File: src/rtl/uart_baud_gen_if.sv
// Control and strobe bundle between the UART register wrapper and the baud tick generator.
// The wrapper (master) supplies divisor/fraction/enable; the generator (slave) returns the strobes.
interface uart_baud_gen_if;
  logic        ENABLE;
  logic [12:0] BAUD_VAL;
  logic [2:0]  BAUD_VAL_FRACTION;
  logic        BAUD_CLOCK;
  logic        XMIT_PULSE;

  modport master (
    output ENABLE,
    output BAUD_VAL,
    output BAUD_VAL_FRACTION,
    input  BAUD_CLOCK,
    input  XMIT_PULSE
  );

  modport slave (
    input  ENABLE,
    input  BAUD_VAL,
    input  BAUD_VAL_FRACTION,
    output BAUD_CLOCK,
    output XMIT_PULSE
  );
endinterface

File: src/rtl/uart_baud_gen.sv
// Fractional baud tick generator: 16x oversampling strobe plus a once-per-bit transmit pulse.
// Average tick period is BAUD_VAL+1+f/8 clocks, achieved by stretching f out of every 8 periods.
module uart_baud_gen #(
  parameter bit BAUD_VAL_FRCTN_EN = 1'b0
) (
  input logic           CLK,
  input logic           RESET,
  uart_baud_gen_if.slave bus
);

  logic [12:0] div_cnt_reg,  div_cnt_next;
  logic [2:0]  frac_cnt_reg, frac_cnt_next;
  logic [3:0]  xmit_cnt_reg, xmit_cnt_next;
  logic        ext_reg,      ext_next;
  logic        baud_clock_reg;
  logic        xmit_pulse_reg;
  logic [2:0]  frac_sel;
  logic        tick_c;
  logic        xmit_c;

  generate
    if (BAUD_VAL_FRCTN_EN) begin : g_frac
      assign frac_sel = bus.BAUD_VAL_FRACTION;
    end else begin : g_nofrac
      assign frac_sel = 3'd0;
    end
  endgenerate

  // Divisor and fraction are only consulted at the terminal count, so a
  // mid-period change never shortens the period already in progress.
  always_comb begin
    div_cnt_next  = div_cnt_reg;
    frac_cnt_next = frac_cnt_reg;
    xmit_cnt_next = xmit_cnt_reg;
    ext_next      = ext_reg;
    tick_c        = 1'b0;
    if (bus.ENABLE) begin
      if (div_cnt_reg != 13'd0) begin
        div_cnt_next = div_cnt_reg - 13'd1;
      end else if ((frac_cnt_reg < frac_sel) && !ext_reg) begin
        ext_next = 1'b1;
      end else begin
        tick_c        = 1'b1;
        div_cnt_next  = bus.BAUD_VAL;
        ext_next      = 1'b0;
        frac_cnt_next = frac_cnt_reg + 3'd1;
        xmit_cnt_next = xmit_cnt_reg + 4'd1;
      end
    end
  end

  assign xmit_c = tick_c && (xmit_cnt_reg == 4'hF);

  always_ff @(posedge CLK) begin
    if (RESET) begin
      div_cnt_reg    <= 13'd0;
      frac_cnt_reg   <= 3'd0;
      xmit_cnt_reg   <= 4'd0;
      ext_reg        <= 1'b0;
      baud_clock_reg <= 1'b0;
      xmit_pulse_reg <= 1'b0;
    end else begin
      div_cnt_reg    <= div_cnt_next;
      frac_cnt_reg   <= frac_cnt_next;
      xmit_cnt_reg   <= xmit_cnt_next;
      ext_reg        <= ext_next;
      baud_clock_reg <= tick_c;
      xmit_pulse_reg <= xmit_c;
    end
  end

  assign bus.BAUD_CLOCK = baud_clock_reg;
  assign bus.XMIT_PULSE = xmit_pulse_reg;

endmodule

File: src/flat_wrapper.sv
// flat-port wrapper written by rule: the top's interface ports become plain ports
module uart_baud_gen_flat 
#(
  parameter bit BAUD_VAL_FRCTN_EN = 1'b0
)
  (CLK, RESET, bus_ENABLE, bus_BAUD_VAL, bus_BAUD_VAL_FRACTION, bus_BAUD_CLOCK, bus_XMIT_PULSE);
  uart_baud_gen_if bus_i ();
  input logic CLK;
  input logic RESET;
  input wire logic [$bits(bus_i.ENABLE)-1:0] bus_ENABLE;
  input wire logic [$bits(bus_i.BAUD_VAL)-1:0] bus_BAUD_VAL;
  input wire logic [$bits(bus_i.BAUD_VAL_FRACTION)-1:0] bus_BAUD_VAL_FRACTION;
  output wire logic [$bits(bus_i.BAUD_CLOCK)-1:0] bus_BAUD_CLOCK;
  output wire logic [$bits(bus_i.XMIT_PULSE)-1:0] bus_XMIT_PULSE;
  assign bus_i.ENABLE = bus_ENABLE;
  assign bus_i.BAUD_VAL = bus_BAUD_VAL;
  assign bus_i.BAUD_VAL_FRACTION = bus_BAUD_VAL_FRACTION;
  assign bus_BAUD_CLOCK = bus_i.BAUD_CLOCK;
  assign bus_XMIT_PULSE = bus_i.XMIT_PULSE;
  uart_baud_gen #(.BAUD_VAL_FRCTN_EN(BAUD_VAL_FRCTN_EN)) u_core (.CLK(CLK), .RESET(RESET), .bus(bus_i));
endmodule
File: config.mk
export PLATFORM = ihp-sg13g2
export DESIGN_NAME = uart_baud_gen_flat
export DESIGN_NICKNAME = d
export VERILOG_FILES = /design/src/rtl/uart_baud_gen_if.sv /design/src/rtl/uart_baud_gen.sv /design/src/flat_wrapper.sv
export SDC_FILE = /design/constraint.sdc
export NUM_CORES = 1
export LEC_CHECK = 0
export ABC_AREA = 1
export BUFFER_PORTS_ARGS = -buffer_cell sg13g2_buf_4
export CAP_MARGIN = 10
export CORE_MARGIN = 17
export CORE_UTILIZATION = 30
export CTS_BUF_LIST = sg13g2_buf_4 sg13g2_buf_8 sg13g2_buf_16
export CTS_CLUSTER_SIZE = 8
export DETAILED_ROUTE_END_ITERATION = 10
export GPL_ROUTABILITY_DRIVEN = 0
export PLACE_DENSITY = 0.51
export SKIP_LAST_GASP = 1
export SLEW_MARGIN = 20
export SYNTH_ARGS = -nofsm -noshare
export SYNTH_HDL_FRONTEND = slang
export SYNTH_SLANG_ARGS = --single-unit
export TNS_END_PERCENT = 20
File: constraint.sdc
create_clock -name CLK -period 1.6 [get_ports CLK]
set_input_delay 0.16 -clock CLK [delete_from_list [all_inputs] [get_ports CLK]]
set_output_delay 0.16 -clock CLK [all_outputs]
set_load 0.05 [all_outputs]
# Yosys cells after proc, flatten, opt, wreduce, memory -nomap -nowiden
# Index checks and enable logic that the tools add are counted.
[totals]
register_bits = 23
in_bits = 19
out_inout_bits = 2
wordCells = 27
[op_classes]
addsub = 3
n_lt_le_gt_ge = 1
n_eq_ne = 2
muxes = 6
bitwise = 2
reduce_logical = 7
[op_table]
columns = ["op", "n"]
rows = [
  ["$mux W13", 2],
  ["$reduce_bool A13 Y1", 1],
  ["$sub A13 B1 Y13 const B", 1],
  ["$add A4 B1 Y4 const B", 1],
  ["$eq A4 B4 Y1 const B", 1],
  ["$mux W1", 4],
  ["$reduce_and A2 Y1", 2],
  ["$add A3 B1 Y3 const B", 1],
  ["$lt A3 B1 Y1 const B", 1],
  ["$reduce_and A3 Y1", 1],
  ["$logic_and A1 B1 Y1", 2],
  ["$ne A2 B1 Y1 const B", 1],
  ["$not A1 Y1", 2],
  ["$logic_not A1 Y1", 1],
]

# Longest topological paths before layout
# Gate-level depths: netlist of the first run.
[depth]
depth_word = 6
mapped_depth = 8
ltp_nobuf = 8

# Worst setup path after synthesis of the first run
# OpenSTA, ideal clock, no wires.
[synth_timing]
path_kind = "reg-to-reg"
startpoint = "reg u_core.div_cnt_reg[0]"
endpoint = "reg u_core.xmit_cnt_reg[1]"
setup_time_ns = 0.125
t_arrival_ns = 0.812
required_ns = 1.475
setup_slack_ns = 0.663
path_stages_with_launch = 8
path_buffers = 1
synth_period_minus_slack_ns = 0.937
path_cell_list = "dfrbpq_1 > nor2_2 > nand2_2 > nor3_2 > nand2_2 > buf_4 > nor3_2 > nor3_2"
[synth_between]
elab_chain_len = 3
[synth_rtl]
columns = ["item", "line_no", "rtl"]
rows = [
  ["start, declared", "uart_baud_gen.sv:11", "logic [12:0] div_cnt_reg, div_cnt_next;"],
  ["start signal, assigned", "uart_baud_gen.sv:63", "div_cnt_reg <= div_cnt_next;"],
  ["$reduce_bool A13 Y1", "uart_baud_gen.sv:38", "if (div_cnt_reg != 13'd0) begin"],
  ["$not A1 Y1 (no line)", "--", ""],
  ["$reduce_and A3 Y1 (no line)", "--", ""],
  ["end signal, assigned", "uart_baud_gen.sv:65", "xmit_cnt_reg <= xmit_cnt_next;"],
  ["end, declared", "uart_baud_gen.sv:13", "logic [3:0] xmit_cnt_reg, xmit_cnt_next;"],
]
# No other way between the ends.
# A chain may end at the register's enable or synchronous reset.

# Final worst setup path of the first run
[layout_timing]
startpoint = "reg u_core.div_cnt_reg[2]"
endpoint = "reg u_core.xmit_pulse_reg, in the netlist u_core.bus.XMIT_PULSE"
[layout_between]
elab_chain_len = 4
[layout_rtl]
columns = ["item", "line_no", "rtl"]
rows = [
  ["$reduce_bool A13 Y1", "uart_baud_gen.sv:38", ""],
  ["$mux W1", "uart_baud_gen.sv:38", ""],
  ["$mux W1", "uart_baud_gen.sv:37", "if (bus.ENABLE) begin"],
  ["$logic_and A1 B1 Y1", "uart_baud_gen.sv:52", "assign xmit_c = tick_c && (xmit_cnt_reg == 4'hF);"],
  ["end signal, assigned", "uart_baud_gen.sv:68", "xmit_pulse_reg <= xmit_c;"],
  ["end, declared", "uart_baud_gen.sv:16", "logic xmit_pulse_reg;"],
]
# No other way between the ends.

==> results.yml, run 1 <==
floorplanning:
  start_util_pct: 31.4
  rows: 20
  die_w_um: 112
  pin_count: 21
  tap_cells: 0
  dieArea_um2: 12600
  core_um2: 5880
  die_y_um: 112
finish:
  post-route-util_pct: 39.4
  layout-drive-gt1-share_pct: 21.2
  fin_area_um2: 2320
  largest_reg_flops: 13
  final_cells: 165
  antenna_cells: 0
  area_growth_pct: 25.4
  nets: 185
  fillers: 387
synthesis:
  yosys-mux-area-fraction_pct: 0
  synth.top_cells.by_area: "dfrbpq_1 (50%), nand2_1 (7.1%), nor2_1 (6.3%), a21oi_1 (5.9%), inv_1 (3.5%)"
  synth-simple-area-share_pct: 32.5
  synth_xor_area_share_pct: 3.14
  synth_top_area_share_pct: 50.4
  synth_cell_type_count: 22
  synth_compound_area_share_pct: 8.84
  yosys.area.top_type: "dfrbpq_1"
  synth_cells: 122
  syn_area_um2: 1850
  yosys_warnings: 1
  seq_area_frac_synth_pct: 50.4
  synth_comb_area_leader: "simple AND/OR/NAND/NOR gates"
  postSynthAreaPerCell_um2: 15.1
  yosys_register_bits: 19
routing:
  post_drt_wl_per_cell_um: 18.6
  via_count: 832
  route.metal4.wl_um: 16
  viasPerCell: 5.04
  finalWirelength_um: 3070
  drt_iter0_markers: 46
  ant_nets: 0
  wl_metal2_um: 1560
  drc: 0
  wl_metal3_um: 1500
  dr.pass1.iters: 4
setup_path:
  critPathMaxStageDelay_ps: 200
  critPathLaunch: "u_core.div_cnt_reg[2]"
  startpoint_type: "flop"
  cp.arrival_ps: 1140
  crit_path_cell_trace: "nor2_2 > nand2_1 > nor3_2 > buf_1 > nand3_1 > nor4_2"
  crit_type: "flop to flop"
  rr_startpoint: "u_core.div_cnt_reg[2]"
  cp-end-kind: "flop"
  crit_slowest_cell: "dfrbpq_1"
  worstPathRequired_ps: 1640
  cp_max_fo: 7
  rrSetupSlack_ps: 510
clock_tree:
  cts_setup_buffers: 0
  cts_sinks: 19
  root_buffer: "buf_4"
  cts_made_buffers: 5
  clk_latency_ps: 190
  clockBufferDepth: 2
  h-tree-depth: 2
  cts.repair.resized: 0
  clk_pin_slew_ps: 40
  cts_tree: "done"
  ctsHoldBuffers: 0
power_and_ir_drop:
  p_per_area_nw_per_um2: 555
  p_leak_uw: 0.229
  vdd_ir_drop_max_mv: 5.61
  fin_total_pwr_uw: 1290
timing:
  setup-violations-final: 0
  tns_ps: 0
  skew_ps: 3.01
  min_period_ps: 1090
  rsz0062_at_grt: "false"
  slew_violations: 0
  worst_pin_slew_ps: 270
  period_share_pct: 68.4
  hold_violations: 0
  relSlewSlack_pct: 89.3
  drv_fanout: 0
  fmax_ghz: 0.914
global_routing:
  grt_max_degree: 9
  grt_util_all_layers_pct: 3.76
  grt_pass1_wl_um: 5050
  antenna_found_initial: 0
  grt_overflow: 0
  first_global_vias: 907
place:
  place_area_um2: 2240
  port_buffers: 17
  dp.cells: 159
  place_hpwl_um: 2470
min_path:
  min_path_type: "input port to flop"
  hold_start: "RESET"
outcome:
  status: "completed"
flow_run:
  maxCapViolations: 0
==> power breakdown <==
group          switching (µW)  total [µW]  internal (µW)
registers                35.8         778            742
clock network             105         222            117
logic                     170         286            116
==> synth_stat cells <==
cell and instances:
xor2_1 1, xnor2_1 3, nand4_1 3, tiehi 1
nor3_1 6, buf_1 1, nor3_2 4, nand3_1 4
dfrbpq_1 19, nand3b_1 1, nand2b_1 3, and2_1 1
buf_4 1, nor4_2 1, nor2b_1 2, nand2_2 2
nor2_2 5, a21oi_1 12, o21ai_1 6, nor2_1 16
inv_1 12, nand2_1 18
==> stage by stage <==
stage | setup WS [ps] | hold slack (ps)
finish | 506 | 133
global route | 387 | 131
CTS | 483 | 130
detailed placement | 507 | 300
global placement | 523 | 291
floorplan | 663 | 219
==> metal layers <==
| layer | part of all wire [%] | vias up | track usage, % |
|---|---|---|---|
| Metal3 | 49 | 2 | 6.41 |
| Metal1 | - | 479 | - |
| Metal5 | 0 | - | 0 |
| Metal4 | 0.52 | 0 | 0 |
| Metal2 | 51 | 351 | 8.90 |
==> area by class of cell <==
type	instances	area [µm²]	area share (%)
clock buffers	5	72.6	3.13
clock inverters	1	5.44	0.235
inverters	12	65.3	2.82
multi-input cells	88	822	35.5
flip-flops and latches	19	931	40.2
tie cells	19	138	5.95
repair buffers	21	283	12.2
==> cells in the final DEF, fill, tap and decap left out, types with 3 or more instances in the layout <==
master,Yosys,layout
nor3_2,4,4
nand2b_1,3,3
inv_1,12,13
nand3_1,4,4
nand4_1,3,3
dfrbpq_1,19,19
a21oi_1,12,12
nand2_1,18,18
nor2_2,5,5
nor2_1,16,16
xnor2_1,3,3
tiehi,1,19
buf_4,1,23
nor3_1,6,6
o21ai_1,6,6
buf_1,1,3
==> critical path, delay by kind of cell (launching register included) <==
kind	cells	cell delay, ps
DFF	1	200
buffers and inverters	1	190
and+or+nand+nor	5	570
==> path summary, 6_finish.rpt <==
| path | end | cells past startpoint |
|---|---|---|
| max reg2reg | u_core.bus.XMIT_PULSE | 6 |
| min reg2reg | u_core.div_cnt_reg[8] | 2 |
| max | u_core.bus.XMIT_PULSE | 6 |
| min | u_core.bus.BAUD_CLOCK | 2 |
==> kinds of logic after synthesis <==
group	Yosys count
and+or+nand+nor	66
other	1
AOI/OAI and AO/OA	18
DFF	19
xor gates and xnor gates	4
buffers and inverters	14
(Power assumes the default switching activity.)
==> run 2: changes to the inputs <==
- PLACE_DENSITY: 0.51 -> 0.52
- clock period: 1.6 -> 1 ns (I/O delays scaled with it)
==> run 2 against run 1 <==
Effect of this change:
- the run now ends with setup timing unresolved
- global-route usage up 0.17 points
- clock-buffer cell count unchanged
- clock skew up 1.8 ps
- setup slack lost 530 ps
- first-iteration DRC count decreased by 43%
- utilization is 2.0 points higher
- power is 69% higher
- largest cell class unchanged
- largest power group unchanged
==> results.yml, run 2 (synthesis results as in run 1) <==
outcome:
  status: "finished, violations left"
  violations: "setup timing"
routing:
  ant_nets: 0
  drc: 0
  viasPerCell: 4.88
  post_drt_wl_per_cell_um: 18.5
  finalWirelength_um: 3270
  dr.pass1.iters: 4
  via_count: 864
  drt_iter0_markers: 26
place:
  place_area_um2: 2310
  port_buffers: 17
  place_hpwl_um: 2620
clock_tree:
  clockBufferDepth: 2
  clk_pin_slew_ps: 40
  h-tree-depth: 2
  ctsHoldBuffers: 0
  clk_latency_ps: 190
  root_buffer: "buf_4"
  cts_sinks: 19
  cts_tree: "done"
  cts_made_buffers: 5
timing:
  worst_pin_slew_ps: 209
  fin_ws_ps: -21.3
  rsz0062_at_grt: "true"
  hold_violations: 0
  slew_violations: 0
  min_period_ps: 1020
  skew_ps: 4.77
  setup-violations-final: 3
  relSlewSlack_pct: 91.7
  fmax_ghz: 0.979
  drv_fanout: 0
  period_share_pct: 102
setup_path:
  crit_slowest_cell: "dfrbpq_2"
  cp.arrival_ps: 1090
  cp-end-kind: "flop"
  crit_type: "flop to flop"
  path_buf_inv: 1
  crit_family: "simple AND/OR/NAND/NOR gates"
  rrSetupSlack_ps: -20
  crit_path_cell_trace: "nor2_2 > nand2_2 > nor3_2 > buf_8 > nand3_1 > nand2_1 > a21oi_1"
  startpoint_type: "flop"
  cp_max_fo: 5
  critPathMaxStageDelay_ps: 190
  worstPathRequired_ps: 1070
min_path:
  min_path_type: "input port to flop"
finish:
  layout-drive-gt1-share_pct: 23.2
  final_common_cell: "buf_4"
  area_growth_pct: 31.7
  antenna_cells: 0
  largest_reg_flops: 13
  post-route-util_pct: 41.4
  final_cell_mix: "buf_4 (23), tiehi (19), dfrbpq_1 (17), nand2_1 (16), nor2_1 (16)"
  nets: 197
  fin_area_um2: 2430
floorplanning:
  core_um2: 5880
  die_y_um: 112
  dieArea_um2: 12600
  pin_count: 21
  die_w_um: 112
  tap_cells: 0
  rows: 20
  start_util_pct: 31.4
global_routing:
  grt_max_degree: 8
  first_global_vias: 929
  grt_overflow: 0
  grt_util_all_layers_pct: 3.92
  antenna_found_initial: 0
  grt_pass1_wl_um: 5310
power_and_ir_drop:
  vdd_ir_drop_max_mv: 10.3
  p_per_area_nw_per_um2: 892
  p_leak_uw: 0.222
  fin_total_pwr_uw: 2170
flow_run:
  maxCapViolations: 0
[run 2: final cells by class]
cell class                      instances  area [µm²]
Fill cell                             391        3450
Multi-Input combinational cell         88         829
Tie cell                               19         138
Clock inverter                          1        5.44
Inverter                               12        65.3
Clock buffer                            5        72.6
Sequential cell                        19         934
Timing Repair Buffer                   33         388
[run 2: metrics by stage]
| step | setup WS (ps) | std cells | hold slack [ps] | setup TNS [ps] |
|---|---|---|---|---|
| after floorplan | 63.2 | 140 | 159 | 0 |
| after global placement | 21.9 | 169 | 265 | 0 |
| after detailed placement | -13.2 | 169 | 269 | -24.1 |
| after CTS | -10.7 | 176 | 72.1 | -14.5 |
| after global routing | -80.0 | 177 | 68.8 | -615 |
| final | -21.3 | 177 | 73.9 | -50.2 |
[run 2: path summary, 6_finish.rpt]
kind	from	end	cells past startpoint
max	u_core.div_cnt_reg[2]	u_core.xmit_cnt_reg[2]	7
min reg2reg	u_core.div_cnt_reg[8]	u_core.div_cnt_reg[8]	2
max reg2reg	u_core.div_cnt_reg[2]	u_core.xmit_cnt_reg[2]	7
min	RESET	u_core.xmit_cnt_reg[3]	2
[run 2: where the power goes]
group          switching, µW  internal, µW
sequential              50.5          1190
combinational            309           261
clock                    173           187
total                    532          1640
[run 2: what timing repair did]
item | 4_1_cts | 5_1_grt
setup buffers | 1 | 1
setup endpoints to repair | 4 | 17
pin swaps | 0 | 3
gates resized for setup | 1 | 5
hold endpoints to repair | 0 | 0
[run 2: layer usage]
layer | global-route usage (%) | up-vias | wire length [µm]
Metal5 | 0 | - | 0
Metal4 | 0 | 0 | 16
Metal3 | 6.47 | 7 | 1440
Metal2 | 9.59 | 353 | 1810
Metal1 | - | 504 | -
==> run 3: changes to the inputs <==
- CORE_ASPECT_RATIO: unset -> 0.8
==> run 3 against run 2 <==
Effect of this change:
- the run still ends with setup timing unresolved
- sequential cell count did not move
- hold slack got worse by 3.2 ps
- die area increased by 0.26%
- setup slack gained 15 ps
- sequential share of layout area increased by 0.32 points
- global-route usage rose by 0.13 points
- utilization decreased by 0.79 points
- clock power grew 1%
- clock skew is 1.1 ps lower
- largest power group unchanged
==> results.yml, run 3 (synthesis results as in run 1) <==
outcome:
  status: "finished, violations left"
  violations: "setup timing"
timing:
  period_share_pct: 101
  min_period_ps: 1010
  drv_fanout: 0
  holdWs_ps: 70.6
  hold_violations: 0
  relSlewSlack_pct: 90.4
  setup-violations-final: 1
  slew_violations: 0
  skew_ps: 3.68
  tns_ps: -5.95
  fin_ws_ps: -5.95
  worst_pin_slew_ps: 242
  fmax_ghz: 0.994
  rsz0062_at_grt: "true"
global_routing:
  first_global_vias: 922
  grt_pass1_wl_um: 5550
  grt_max_degree: 9
  grt_util_all_layers_pct: 4.06
  antenna_found_initial: 0
  grt_overflow: 0
routing:
  drt_iter0_markers: 32
  route.metal4.wl_um: 47
  dr.pass1.iters: 4
  via_count: 869
  drc: 0
  post_drt_wl_per_cell_um: 18.5
  finalWirelength_um: 3250
  wl_metal3_um: 1370
  ant_nets: 0
  viasPerCell: 4.94
  wl_metal2_um: 1840
setup_path:
  crit_end: "u_core.div_cnt_reg[0]"
  rrSetupSlack_ps: -6
  rr_startpoint: "u_core.div_cnt_reg[2]"
  cp_max_fo: 3
  cp-end-kind: "flop"
  crit_type: "flop to flop"
  startpoint_type: "flop"
  worstPathRequired_ps: 1060
  r2r_cells: 8
  cp.arrival_ps: 1070
  critPathLaunch: "u_core.div_cnt_reg[2]"
  r2r_end: "u_core.div_cnt_reg[0]"
floorplanning:
  die_y_um: 104
  core_um2: 5940
  start_util_pct: 31.1
  pin_count: 21
  die_w_um: 122
  tap_cells: 0
  rows: 18
  dieArea_um2: 12700
place:
  dp.cells: 167
  dp_slack_ps: -34.6
  port_buffers: 17
  place_hpwl_um: 2610
clock_tree:
  ctsHoldBuffers: 0
  clk_latency_ps: 190
  h-tree-depth: 2
  root_buffer: "buf_4"
  cts_made_buffers: 5
  clk_pin_slew_ps: 40
  clockBufferDepth: 2
  cts_sinks: 19
  cts_tree: "done"
finish:
  final_common_cell: "buf_4"
  largest_reg_flops: 13
  nets: 196
  area_growth_pct: 30.6
  final_cell_mix: "buf_4 (23), tiehi (19), dfrbpq_1 (17), nand2_1 (16), nor2_1 (16)"
  layout-drive-gt1-share_pct: 23.9
  final_cells: 176
  fillers: 391
  antenna_cells: 0
power_and_ir_drop:
  p_per_area_nw_per_um2: 886
  p_leak_uw: 0.229
  vdd_ir_drop_max_mv: 6.19
  fin_total_pwr_uw: 2140
flow_run:
  maxCapViolations: 0
min_path:
  min_path_type: "input port to flop"
## run 3: area by class of cell
type                            instances  area, µm²  share of cell area (%)
Inverter                               12       65.3                    2.71
Multi-Input combinational cell         88        829                    34.4
Timing Repair Buffer                   32        368                    15.3
Clock inverter                          1       5.44                   0.226
Tie cell                               19        138                    5.71
Clock buffer                            5       72.6                    3.01
Sequential cell                        19        934                    38.7
## run 3: metal layers
metal | track usage [%] | part of all wire [%]
Metal4 | 0 | 1.4
Metal3 | 6.19 | 42
Metal2 | 10.5 | 56
Metal5 | 0 | 0
## run 3: report_power, final
| part | switching (µW) | total [µW] | internal (µW) |
|---|---|---|---|
| clock | 178 | 365 | 187 |
| combinational | 295 | 531 | 237 |
| sequential | 52.6 | 1240 | 1190 |
| total | 525 | 2140 | 1610 |
## run 3: metrics by stage
step | instance area [µm²] | utilization (%)
3_3_place_gp | 2300 | 38.6
3_5_place_dp | 2300 | 38.6
4_1_cts | 2400 | 40.3
2_1_floorplan | 1980 | -
5_1_grt | 2410 | 40.6
6_report | 2410 | 40.6
## run 3: critical path, stage by stage (launching register included)
cell and delay, ps:
dfrbpq_2 200, nor2_2 80, nand2_2 60, nor3_2 140
buf_2 110, buf_1 80, nand3b_1 80, nand2_1 60
a21oi_1 70
## run 3: how the worst min path moves through the flow
stage	start	endpoint	slack (ps)	depth (start not counted)
floorplan	RESET	u_core.bus.XMIT_PULSE	160	1
global placement	RESET	u_core.bus.BAUD_CLOCK	270	2
detailed placement	RESET	u_core.bus.BAUD_CLOCK	270	2
CTS	RESET	u_core.bus.BAUD_CLOCK	70	2
global route	bus_BAUD_VAL[12]	u_core.div_cnt_reg[12]	60	3
finish	RESET	u_core.bus.BAUD_CLOCK	70	2
## run 3: what timing repair did
| item | 4_1_cts | 5_1_grt |
|---|---|---|
| pin swaps | 2 | 2 |
| setup endpoints to repair | 8 | 18 |
| setup buffers | 2 | 1 |
| resized for setup | 3 | 4 |
